===== config.mk =====
export PLATFORM = ihp-sg13g2
export DESIGN_NAME = ahb_refill_master
export DESIGN_NICKNAME = d
export VERILOG_FILES = /design/src/rtl/ahb_refill_master.sv
export SDC_FILE = /design/constraint.sdc
export NUM_CORES = 1
export LEC_CHECK = 0
export ABC_AREA = 1
export BUFFER_PORTS_ARGS = -buffer_cell sg13g2_buf_1
export CORE_MARGIN = 20
export CORE_UTILIZATION = 52
export DETAILED_ROUTE_END_ITERATION = 7
export PLACE_DENSITY_LB_ADDON = 0.2
export SLEW_MARGIN = 20
export SYNTH_ARGS = -nofsm -noshare
export SYNTH_HDL_FRONTEND = slang
export SYNTH_SLANG_ARGS = --single-unit

===== constraint.sdc =====
create_clock -name clk -period 2.3 [get_ports clk]
set_input_delay 0.23 -clock clk [delete_from_list [all_inputs] [get_ports clk]]
set_output_delay 0.23 -clock clk [all_outputs]
set_load 0.01 [all_outputs]

===== src/rtl/ahb_refill_master.sv =====
// rtl/ahb_refill_master.sv - AHB-Lite read master fetching one line-aligned incrementing burst per request
module ahb_refill_master #(
    parameter int ADDR_W = 32,
    parameter int DATA_W = 32,
    parameter int BEATS  = 4
) (
    input  logic                     clk,
    input  logic                     rstn,
    input  logic                     req_valid,
    input  logic [ADDR_W-1:0]        req_addr,
    output logic                     req_ready,
    output logic [ADDR_W-1:0]        haddr,
    output logic [1:0]               htrans,
    output logic                     hwrite,
    output logic [2:0]               hsize,
    output logic [2:0]               hburst,
    input  logic                     hready,
    input  logic [DATA_W-1:0]        hrdata,
    input  logic                     hresp,
    output logic                     beat_valid,
    output logic [DATA_W-1:0]        beat_data,
    output logic [$clog2(BEATS)-1:0] beat_idx,
    output logic                     done,
    output logic                     err
);
    localparam int IW    = $clog2(BEATS);
    localparam int CW    = IW + 1;
    localparam int OFF_W = IW + 2;
    localparam logic [CW-1:0]     BEATS_N   = CW'(BEATS);
    localparam logic [CW-1:0]     LAST_N    = CW'(BEATS - 1);
    localparam logic [ADDR_W-1:0] LINE_MASK = {{(ADDR_W-OFF_W){1'b1}}, {OFF_W{1'b0}}};
    localparam logic [2:0]        HBURST_C  = (BEATS == 16) ? 3'b111 :
                                              (BEATS == 8)  ? 3'b101 :
                                              (BEATS == 4)  ? 3'b011 : 3'b001;
    localparam logic [1:0] HT_IDLE   = 2'b00;
    localparam logic [1:0] HT_NONSEQ = 2'b10;
    localparam logic [1:0] HT_SEQ    = 2'b11;

    typedef enum logic [1:0] {S_IDLE, S_ADDR, S_BURST, S_ERR} state_t;

    state_t            state_q, state_d;
    logic [ADDR_W-1:0] base_q;
    logic [CW-1:0]     acnt, dcnt;
    logic              addr_acc, beat_done, fin_ok, fin_err;
    logic              data_open, addr_left;

    assign hwrite    = 1'b0;
    assign hsize     = 3'b010;
    assign haddr     = base_q | {{(ADDR_W-OFF_W){1'b0}}, acnt[IW-1:0], 2'b00};
    // At most one data phase is ever outstanding, so the counters differ by at most one.
    assign data_open = (dcnt != acnt);
    assign addr_left = (acnt < BEATS_N);

    always_ff @(posedge clk or negedge rstn) begin
        if (!rstn) begin
            state_q <= S_IDLE;
        end else begin
            state_q <= state_d;
        end
    end

    always_comb begin
        state_d   = state_q;
        htrans    = HT_IDLE;
        req_ready = 1'b0;
        addr_acc  = 1'b0;
        beat_done = 1'b0;
        fin_ok    = 1'b0;
        fin_err   = 1'b0;
        case (state_q)
            S_IDLE: begin
                req_ready = 1'b1;
                if (req_valid) state_d = S_ADDR;
            end
            S_ADDR: begin
                htrans = HT_NONSEQ;
                if (hready) begin
                    addr_acc = 1'b1;
                    state_d  = S_BURST;
                end
            end
            S_BURST: begin
                if (addr_left) htrans = HT_SEQ;
                if (data_open && hresp) begin
                    // A one-cycle ERROR (hready already high) still terminates the burst.
                    if (hready) begin
                        fin_err = 1'b1;
                        state_d = S_IDLE;
                    end else begin
                        state_d = S_ERR;
                    end
                end else if (hready) begin
                    addr_acc = addr_left;
                    if (data_open) begin
                        beat_done = 1'b1;
                        if (dcnt == LAST_N) begin
                            fin_ok  = 1'b1;
                            state_d = S_IDLE;
                        end
                    end
                end
            end
            S_ERR: begin
                if (hready) begin
                    fin_err = 1'b1;
                    state_d = S_IDLE;
                end
            end
            default: state_d = S_IDLE;
        endcase
    end

    always_ff @(posedge clk or negedge rstn) begin
        if (!rstn) begin
            base_q     <= '0;
            acnt       <= '0;
            dcnt       <= '0;
            hburst     <= 3'b000;
            beat_valid <= 1'b0;
            beat_data  <= '0;
            beat_idx   <= '0;
            done       <= 1'b0;
            err        <= 1'b0;
        end else begin
            beat_valid <= beat_done;
            done       <= fin_ok | fin_err;
            err        <= fin_err;
            if (req_valid && req_ready) begin
                base_q <= req_addr & LINE_MASK;
                acnt   <= '0;
                dcnt   <= '0;
                hburst <= HBURST_C;
            end
            if (addr_acc) acnt <= acnt + CW'(1);
            if (beat_done) begin
                beat_data <= hrdata;
                beat_idx  <= dcnt[IW-1:0];
                dcnt      <= dcnt + CW'(1);
            end
        end
    end
endmodule


Yosys cells after proc, flatten, opt, wreduce, memory -nomap -nowiden

Cells that the tools add are included.
W data, S select, Z words.

$add $sub $neg: 2
Order comparisons: 1
Equality and inequality tests: 11
Multiplexer cells: 30
Bitwise logic cells: 2
Reduce and logical (&&, ||, !) cells: 6

Operator list:

| operator              | number |
|---|---|
| $or A32 B4 Y32        | 1 |
| $mux W2               | 9 |
| $mux W1               | 14 |
| $mux W3               | 3 |
| $ne A3 B3 Y1 const B  | 3 |
| $pmux W2 S4           | 1 |
| $add A3 B1 Y3 const B | 2 |
| $ne A2 B2 Y1 const B  | 3 |
| $reduce_and A6 Y1     | 1 |
| $eq A2 B2 Y1 const B  | 2 |
| $pmux W1 S2           | 2 |
| $pmux W2 S2           | 1 |
| $reduce_bool A2 Y1    | 2 |
| $eq A3 B2 Y1 const B  | 1 |
| $lt A3 B3 Y1 const B  | 1 |
| $ne A3 B3 Y1          | 1 |
| $eq A2 B1 Y1 const B  | 1 |
| $logic_and A1 B1 Y1   | 2 |
| $logic_not A2 Y1      | 1 |
| $or A1 B1 Y1          | 1 |

Register bits: 74
Bits of input ports: 69
Output and inout port bits: 79
Logic and storage cells: 62

Logic depth before layout (Yosys ltp)

Gate-level depths: netlist of run 1.

Word-level depth: 7
Gate-level depth with buffers: 10
Gate-level depth less buffers: 9

Worst setup path before layout of run 1

Ideal clock, no wire load.

Path kind: register to register
Start point: register acnt[0]
End point: register beat_idx[1]
Library setup time: 0.122 ns
Arrival time: 0.923 ns
Data required time: 2.178 ns
Slack: 1.255 ns
Stages on the path, launching flop included: 11
Path buffers: 2
Clock period less this slack: 1.045 ns
Path through: dfrbpq_1 -> xnor2_1 -> nand3_1 -> nand2_2 -> nand2_2 -> inv_1 -> nand2_2 -> buf_8 -> buf_4 -> nand2_1 -> o21ai_1

Cells in the longest elaborated chain, start to end: 5
Elaborated cells between the ends (all ways): 6
Classes of those cells: eq/ne (1); mux (4); reduce/logical (1)

Ends and longest elaborated chain:

| element                  | line | text |
|---|---|---|
| start: declaration       | 43   | `logic [CW-1:0] acnt, dcnt;` |
| start signal: assignment | 134  | `if (addr_acc) acnt <= acnt + CW'(1);` |
| $ne A3 B3 Y1 (*)         | 51   | `assign data_open = (dcnt != acnt);` |
| $mux W1                  | 94   | `if (data_open) begin` |
| $mux W1                  | 92   | `end else if (hready) begin` |
| $mux W1 (*)              | 84   | `if (data_open && hresp) begin` |
| $mux W1 (*)              | 70   | `case (state_q)` |
| end signal: assignment   | 137  | `beat_idx <= dcnt[IW-1:0];` |
| end: declaration         | 22   | `output logic [$clog2(BEATS)-1:0] beat_idx,` |

Mark *: on every way between the ends. The rest lies on a longest branch, timed or not.
A chain may end at the register's enable or synchronous reset.

Worst setup path after layout of run 1

Start point: register acnt[0]
End point: register beat_data[4]

Cells in the longest elaborated chain, start to end: 5
Elaborated cells between the ends (all ways): 6
Classes of those cells: eq/ne (1); mux (4); reduce/logical (1)

Ends and longest elaborated chain:

| element                | line | text |
|---|---|---|
| $ne A3 B3 Y1 (*)       | 51   |  |
| $mux W1                | 94   |  |
| $mux W1                | 92   |  |
| $mux W1 (*)            | 84   |  |
| $mux W1 (*)            | 70   |  |
| end signal: assignment | 136  | `beat_data <= hrdata;` |
| end: declaration       | 21   | `output logic [DATA_W-1:0] beat_data,` |

Marks and branches as above.

==> results.yml, run 1 <==
sta:
  tightestPinTransition_ps: 310.0
  fin_tns_setup_ps: 0
  final_max_slew_viol_count: 0
  slew_headroom_pct: 87.64
  fin_crit_sh_pct: 64.92
  fmax_mhz: 669.7
  holdWs_ps: 70.43
  rsz0062_at_grt: "no"
  hold_viol_final: 0
  skew_ps: 2.263
  setup_viol: 0
  drv_fanout: 1
  period_minus_slack_ps: 1493
  fin_ws_ps: 806.7
setup_path:
  worst-endpoint-required_ps: 2490
  critPathLaunchType: "register"
  worst-setup-path-type: "register to register"
  cpMaxStageDelayCell: "dfrbpq_1"
  crit_chain: "xnor2_1, nand3_1, nand2_2, nand2_2, inv_1, nand2_2, buf_1, buf_1, buf_1, o21ai_1"
  cp.buffers_inverters: 4
  endpoint_kind: "register"
  critPathTopFamily: "buffers and inverters"
  arrival_ps: 1690
  path_max_fanout: 8
  max_stage_delay_ps: 250
yosys:
  synth_top_area_cell: "dfrbpq_1"
  syn_avg_cell_area_um2: 19.71
  ys_seq_area_share_pct: 63.87
  synth.distinct_cells: 22
  synth_area_leaders: "dfrbpq_1, mux2_1, o21ai_1, nand2_1, inv_1"
  netlist.area_leader.share_pct: 63.87
  ys_warn_count: 1
  synth_cells: 288
  ys_ff_latch: 74
  synth_area_um2: 5675
route:
  drt_iter0_drc: 78
  drcViolationCount: 0
  route.vias.total: 2312
  final_antenna_net_count: 0
  post_drt_wl_per_cell_um: 24.85
  vias_per_cell: 5.037
  dr.pass1.iters: 4
  drt_wl_total_um: 11400
power:
  powerDensity_nw_per_um2: 650.9
  ir_worst_vdd_mv: 5.707
  power_mw: 4.608
  p_leak_nw: 239.3
floorplanning:
  num_rows: 26
  die_h_um: 144.5
  initial_core_util_pct: 55.44
  die_area_um2: 20870
  taps: 0
  die_x_um: 144.5
  io_pins: 148
  core_um2: 10240
job:
  maxCapViolations: 0
global_route:
  first_global_vias: 2506
  antenna_found_initial: 0
  grt_max_degree: 17
  grtUsageTotal_pct: 7.523
  grt_pass1_wl_um: 17250
  grt.overflow.total: 0
placement:
  pre_cts_ws_ps: 826.7
  io_buffers: 136
  gp_congestion: 0.5843
  placedCellCount: 436
  dp_hpwl_um: 9440
outcome:
  status: "finished with violations"
  violations: "fanout limit"
clock_tree:
  clk_latency_ps: 330
  cts_resized: 0
  clock-sinks: 74
  clock_path_buffers: 2
  cts_made_buffers: 17
  cts_tree: "built"
  cts_root_buf: "buf_4"
  path_clk_slew_ps: 30
  cts-htree-levels: 4
  postCtsSetupRepairBufs: 0
  cts_hold_buffers: 0
layout:
  final_common_cell: "buf_1"
  diodes: 0
  fillers: 491
  final_cell_mix: "buf_1, dfrbpq_1, nand2_1, inv_1, o21ai_1"
  stdcell_count: 459
  drive_gt1_share_pct: 4.357
  multi_input_area_um2: 1564
  seqCellArea_um2: 3625
  num-nets-final: 524
  area_growth_pct: 24.74
min_path:
  hold_class: "input port to register"
==> path summary, 6_finish.rpt <==
path                                from       endpoint  slack, ps  cells after the start
setup / recovery                 acnt[0]   beat_data[4]        810                     10
hold / removal                 hrdata[9]   beat_data[9]         70                      3
setup reg to reg                 acnt[0]   beat_data[4]        810                     10
hold reg to reg            beat_data[26]  beat_data[26]        290                      2
max in group asynchronous           rstn  beat_data[29]       1570                      3
min in group asynchronous           rstn   beat_data[4]        240                      1
==> through the flow <==
step	cell area, um^2	utilization (%)
floorplan	5712	-
global placement	6655	65.01
detailed placement	6655	65.01
global route	7080	69.16
CTS	7080	69.16
finish	7080	69.16
==> cell type report <==
cell class,count,share of cell area [%]
tie cells,7,0.7176
flip-flops and latches,74,51.20
repair buffers,165,16.91
inverters,40,3.075
clock inverters,6,0.4613
multi-input cells,150,22.09
clock buffers,17,5.536
==> worst register-to-register path, stage by stage (launching register included) <==
cell	delay [ps]
dfrbpq_1	250
xnor2_1	120
nand3_1	150
nand2_2	80
nand2_2	70
inv_1	50
nand2_2	70
buf_1	140
buf_1	160
buf_1	160
o21ai_1	110
==> report_power, final <==
part	total [mW]	internal, mW	switching (mW)
clock	0.859	0.531	0.328
sequential	2.67	2.49	0.176
combinational	1.08	0.495	0.588
==> per-layer routing <==
metal | vias to the layer above | wire length [um] | GRT usage (%)
Metal1 | 1293 | - | -
Metal4 | 2 | 71 | 0
Metal5 | - | 0 | 0
Metal3 | 17 | 5378 | 12.66
Metal2 | 1000 | 5953 | 18.04
==> state kept, by name, summed over array words and instances (netlist names) <==
name        count
acnt            3
base_q         28
beat_data      32
beat_idx        2
beat_valid      1
dcnt            3
done            1
err             1
hburst          1
state_q         2
==> logic make-up (layout without fill, tap and decap cells) <==
group                     count (synthesis)  in the layout  share of synthesized area, %
DFF                                      74             74                         63.87
and+or+nand+nor                          74             74                         10.26
buffers and inverters                    62            228                         8.312
AOI/OAI and AO/OA                        41             41                         6.554
muxes                                    28             28                         8.951
xor gates and xnor gates                  7              7                         1.790
other                                     2              7                        0.2558
==> synth_stat cells, drive strengths merged <==
| cell | n |
|---|---|
| nor2 | 6 |
| nand4 | 1 |
| inv | 40 |
| buf | 22 |
| nand2 | 50 |
| nor2b | 1 |
| dfrbpq | 74 |
| nand3 | 9 |
| xor2 | 2 |
| mux2 | 28 |
| a21oi | 1 |
| xnor2 | 5 |
| nor3 | 1 |
| tiehi | 1 |
| nand2b | 5 |
| and2 | 1 |
| tielo | 1 |
| o21ai | 40 |
(Power assumes the default switching activity.)
==> inputs of run 2 (changes only) <==
--- a/config.mk
+++ b/config.mk
@@ -8,7 +8,7 @@
 export ABC_AREA = 1
 export BUFFER_PORTS_ARGS = -buffer_cell sg13g2_buf_1
 export CORE_MARGIN = 20
-export CORE_UTILIZATION = 52
+export CORE_UTILIZATION = 48
 export DETAILED_ROUTE_END_ITERATION = 7
 export PLACE_DENSITY_LB_ADDON = 0.2
 export SLEW_MARGIN = 20
==> constraint.sdc (replaced) <==
create_clock -name clk -period 1.5 [get_ports clk]
set_input_delay 0.15 -clock clk [delete_from_list [all_inputs] [get_ports clk]]
set_output_delay 0.15 -clock clk [all_outputs]
set_load 0.01 [all_outputs]
==> run 2 against run 1 <==
The run still ends with fanout limit unresolved. Worst setup slack worse by 680 ps. Non-clock buffer count grew 54. First-iteration DRC count rose by 37%. Sequential share of layout area decreased by 5.9 points. Via count is 12% higher. Fmax rose by 8.7%. Wire length up 13%. Hold slack got worse by 53 ps. Sequential power up 54%. Count of clock-buffer cells in the layout stayed put. Utilization rose by 0.56 points. Cell count is 12% higher. Critical endpoint is now beat_data[14].
==> results.yml, run 2 (same netlist as run 1, synthesis figures left out) <==
global_route:
  grtUsageTotal_pct: 7.852
  grt.overflow.total: 0
  grt_max_degree: 17
  antenna_found_initial: 0
  grt_pass1_wl_um: 18610
  first_global_vias: 2702
sta:
  setup_viol: 0
  hold_viol_final: 0
  skew_ps: 3.881
  final_max_slew_viol_count: 0
  holdWs_ps: 17.64
  tightestPinTransition_ps: 314.5
  slew_headroom_pct: 87.46
  rsz0062_at_grt: "no"
  fmax_mhz: 728.2
  period_minus_slack_ps: 1373
  fin_tns_setup_ps: 0
  fin_crit_sh_pct: 91.54
  drv_fanout: 1
layout:
  stdcell_area_um2: 8005
  diodes: 0
  multi_input_area_um2: 1564
  final_common_cell: "buf_1"
  seqCellArea_um2: 3625
  final_cell_mix: "buf_1, dfrbpq_1, dlygate4sd3_1, nand2_1, inv_1"
  fillers: 524
  final_util_pct: 69.72
  num-nets-final: 578
  drive_gt1_share_pct: 5.263
  largest_reg_flops: 32
  reg_top3: "beat_data x32, base_q x28"
  largest_register: "beat_data"
  area_growth_pct: 41.05
clock_tree:
  cts_root_buf: "buf_4"
  cts_tree: "built"
  cts_resized: 0
  cts-htree-levels: 4
  cts_made_buffers: 17
  clock_path_buffers: 2
  clk_latency_ps: 330
  clock-sinks: 74
  path_clk_slew_ps: 30
outcome:
  violations: "fanout limit"
  status: "finished with violations"
setup_path:
  r2r-end: "beat_data[14]"
  path_max_fanout: 8
  crit_top_cell: "nand2_2"
  crit_chain: "xnor2_1, nand3_1, nand2_2, nand2_2, inv_1, nand2_2, buf_4, buf_1, o21ai_1"
  arrival_ps: 1560
  startpoint: "dcnt[1]"
  cpMaxStageDelayCell: "dfrbpq_1"
  critPathLaunchType: "register"
  critPathTopFamily: "simple AND/OR/NAND/NOR gates"
  max_stage_delay_ps: 240
  r2r_setup_slack_ps: 130
  endpoint_kind: "register"
  worst_r2r_path_depth: 9
  rr_startpoint: "dcnt[1]"
  worst-endpoint-required_ps: 1690
  cp.buffers_inverters: 3
  worst-setup-path-type: "register to register"
floorplanning:
  die_x_um: 148.7
  die_area_um2: 22120
  num_rows: 28
  core_um2: 11480
  initial_core_util_pct: 49.43
  die_h_um: 148.7
  taps: 0
  io_pins: 148
route:
  final_antenna_net_count: 0
  drcViolationCount: 0
  dr.pass1.iters: 4
  drt_wl_total_um: 12870
  route.vias.total: 2579
  drt_iter0_drc: 107
  vias_per_cell: 5.027
  post_drt_wl_per_cell_um: 25.09
power:
  power_mw: 7.224
  p_leak_nw: 279.0
  ir_worst_vdd_mv: 8.744
  powerDensity_nw_per_um2: 902.5
min_path:
  whs_path_depth: 2
  hold_class: "input port to register"
  hp-start: "req_addr[26]"
  min_to: "base_q[26]"
placement:
  dp_hpwl_um: 9385
  gp_congestion: 0.5431
  place_area_um2: 6708
  io_buffers: 136
job:
  maxCapViolations: 0
-- run 2: layout make-up --
class / count / area share, %
Sequential cell: 74 / 45.29
Tie cell: 7 / 0.6346
Inverter: 40 / 2.720
Multi-Input combinational cell: 150 / 19.54
Clock buffer: 17 / 4.896
Timing Repair Buffer: 219 / 26.52
Clock inverter: 6 / 0.4080
-- run 2: routing by layer --
| metal | global-route usage (%) | wire length, um | vias to the layer above |
|---|---|---|---|
| Metal5 | 0 | 0 | - |
| Metal4 | 0 | 189 | 0 |
| Metal3 | 12.04 | 5581 | 33 |
| Metal2 | 20.39 | 7102 | 1144 |
| Metal1 | - | - | 1402 |
-- run 2: how the worst max path moves through the flow --
stage / endpoint / cells after the start
6_report: beat_data[14] / 9
3_3_place_gp: beat_data[16] / 9
4_1_cts: beat_data[16] / 9
5_1_grt: beat_data[14] / 9
2_1_floorplan: beat_idx[1] / 10
3_5_place_dp: beat_data[5] / 9
-- run 2: worst register-to-register path, delay by kind of cell, from the launching register on --
family	cells	stage delay [ps]
AOI/OAI and AO/OA	1	130
buffers and inverters	3	320
and+or+nand+nor	4	430
DFF	1	240
xor gates and xnor gates	1	120
-- run 2: per-stage QoR --
| step | setup WS [ps] | std cells |
|---|---|---|
| 2_1_floorplan | 455.2 | 293 |
| 3_3_place_gp | 207.5 | 436 |
| 3_5_place_dp | 145.2 | 436 |
| 4_1_cts | 146.7 | 498 |
| 5_1_grt | 2.757 | 513 |
| 6_report | 126.8 | 513 |
-- run 2: where the power goes --
part	internal, mW	switching, mW	total (mW)
logic	0.852	0.936	1.79
registers	3.82	0.288	4.11
clock network	0.815	0.514	1.33
-- run 2: what timing repair did --
| item | CTS | global route |
|---|---|---|
| hold buffers | 39 | 14 |
| setup buffers | 0 | 1 |
| endpoints found under the setup margin | 0 | 2 |
| hold endpoints to repair | 39 | 14 |
==> inputs of run 3 (changes only) <==
--- a/config.mk
+++ b/config.mk
@@ -8,7 +8,7 @@
 export ABC_AREA = 1
 export BUFFER_PORTS_ARGS = -buffer_cell sg13g2_buf_1
 export CORE_MARGIN = 20
-export CORE_UTILIZATION = 48
+export CORE_UTILIZATION = 25
 export DETAILED_ROUTE_END_ITERATION = 7
 export PLACE_DENSITY_LB_ADDON = 0.2
 export SLEW_MARGIN = 20
==> constraint.sdc (replaced) <==
create_clock -name clk -period 1.7 [get_ports clk]
set_input_delay 0.17 -clock clk [delete_from_list [all_inputs] [get_ports clk]]
set_output_delay 0.17 -clock clk [all_outputs]
set_load 0.01 [all_outputs]
==> run 3 against run 2 <==
The flow still finishes with violations (fanout limit). Cell count shrank 9.4%. Highest routed layer unchanged. Sequential share of layout area rose by 3.1 points. Clock skew up 3.0 ps. Count of clock-buffer cells in the layout did not move. Critical path depth up 1. Worst setup slack improved by 260 ps. Hold slack improved by 24 ps. Via count decreased by 9.0%.
==> results.yml, run 3 (same netlist as run 1, synthesis figures left out) <==
outcome:
  status: "finished with violations"
  violations: "fanout limit"
route:
  wl_metal4_um: 7
  drcViolationCount: 0
  dr.pass1.iters: 4
  metal3_length_um: 6521
  wl_metal2_um: 5722
  drt_iter0_drc: 59
  vias_per_cell: 5.047
  drt_wl_total_um: 12250
  final_antenna_net_count: 0
  post_drt_wl_per_cell_um: 26.35
  route.vias.total: 2347
min_path:
  min_to: "beat_data[10]"
  whs_path_depth: 3
  hp-start: "hrdata[10]"
  hold_class: "input port to register"
layout:
  num-nets-final: 530
  largest_register: "beat_data"
  diodes: 0
  drive_gt1_share_pct: 5.161
  area_growth_pct: 31.94
  final_cell_mix: "buf_1, dfrbpq_1, nand2_1, inv_1, o21ai_1"
  reg_top3: "beat_data x32, base_q x28"
  final_common_cell: "buf_1"
  largest_reg_flops: 32
  fillers: 1445
  stdcell_count: 465
  final_util_pct: 33.81
setup_path:
  crit_chain: "xnor2_1, nand3_1, nand2_2, nand2_2, inv_1, nand2_2, buf_2, buf_1, buf_1, o21ai_1"
  arrival_ps: 1480
  critPathLaunchType: "register"
  max_stage_delay_ps: 240
  r2r_setup_slack_ps: 390
  r2r-end: "beat_data[2]"
  worst-endpoint-required_ps: 1860
  crit_top_cell: "nand2_2"
  path_max_fanout: 8
  worst-setup-path-type: "register to register"
  worst_r2r_path_depth: 10
  cpMaxStageDelayCell: "dfrbpq_1"
  rr_startpoint: "acnt[0]"
  endpoint_kind: "register"
sta:
  fin_crit_sh_pct: 77.35
  fmax_mhz: 760.5
  tightestPinTransition_ps: 274.0
  setup_viol: 0
  final_max_slew_viol_count: 0
  drv_fanout: 1
  fin_ws_ps: 385.1
  rsz0062_at_grt: "no"
  fin_tns_setup_ps: 0
  slew_headroom_pct: 89.07
  hold_viol_final: 0
  skew_ps: 6.842
  period_minus_slack_ps: 1315
clock_tree:
  clock_path_buffers: 2
  path_clk_slew_ps: 30
  cts_made_buffers: 17
  cts_resized: 0
  cts_tree: "built"
  postCtsSetupRepairBufs: 0
  clock-sinks: 74
  cts-htree-levels: 4
  cts_root_buf: "buf_8"
  cts_hold_buffers: 0
  clk_latency_ps: 290
global_route:
  grt_pass1_wl_um: 18340
  antenna_found_initial: 0
  grt_max_degree: 17
  first_global_vias: 2625
  grtUsageTotal_pct: 4.605
  grt.overflow.total: 0
job:
  maxCapViolations: 0
floorplanning:
  io_pins: 148
  taps: 0
  die_h_um: 190.7
  num_rows: 39
  die_area_um2: 36360
  core_um2: 22150
  die_x_um: 190.7
  initial_core_util_pct: 25.62
power:
  pwr-share-seq_pct: 50.9
  power_switching_mw: 1.618
  switching_share_pct: 22.83
  p_int_mw: 5.469
  combPwrFrac_pct: 20.7
  ir_worst_vdd_mv: 6.120
  pwr-share-clk_pct: 28.4
  p_leak_nw: 959.0
  powerDensity_nw_per_um2: 946.6
  power_mw: 7.088
placement:
  io_buffers: 136
  gp_congestion: 0.5611
  placedCellCount: 442
  pre_cts_ws_ps: 348.3
  dp_hpwl_um: 10050
run 3: changes by cell type in the layout (fill, tap and decap cells not counted), sizes merged:
| cell | before | now |
|---|---|---|
| dlygate4sd3 | 53 | 0 |
| buf | 183 | 188 |
run 3: through the flow:
stage	hold WS [ps]	cell area, um^2
3_3_place_gp	276.8	6706
5_1_grt	13.22	7488
6_report	41.27	7488
4_1_cts	29.08	7488
3_5_place_dp	279.2	6706
2_1_floorplan	267.0	5712
run 3: worst max-delay path by stage:
stage,start,to
finish,acnt[0],beat_data[2]
global route,acnt[0],beat_data[2]
CTS,acnt[0],beat_data[2]
detailed placement,acnt[0],beat_data[2]
global placement,acnt[0],beat_data[2]
floorplan,acnt[0],beat_idx[1]
run 3: routing by layer:
metal,vias up,share of wire (%),global-route usage (%)
Metal1,1312,-,-
Metal2,1031,47,10.00
Metal3,4,53,8.538
Metal4,0,0.057,0
Metal5,-,0,0
run 3: critical path: cells and delay by family (launching register included):
| kind | cells | cell delay, ps |
|---|---|---|
| buffers and inverters | 4 | 410 |
| AO/OA/AOI/OAI | 1 | 70 |
| flip-flops | 1 | 240 |
| AND/OR/NAND/NOR | 4 | 360 |
| XOR/XNOR | 1 | 120 |
run 3: area by class of cell:
type	count	area, um^2	area share (%)
tie	7	50.80	0.6785
clock buffer	17	749.3	10.01
sequential	74	3625	48.41
clock inverter	6	32.66	0.4362
timing repair buffer	171	1248	16.67
multi-input combinational	150	1564	20.89
inverter	40	217.7	2.908
run 3: power groups by stage:
stage	sequential [mW]	combinational, mW	clock [mW]
2_1_floorplan	3.75	0.745	0
3_3_place_gp	3.63	1.51	0
3_5_place_dp	3.64	1.51	0
4_1_cts	3.63	1.51	2.06
5_1_grt	3.68	1.66	2.13
6_report	3.61	1.47	2.01
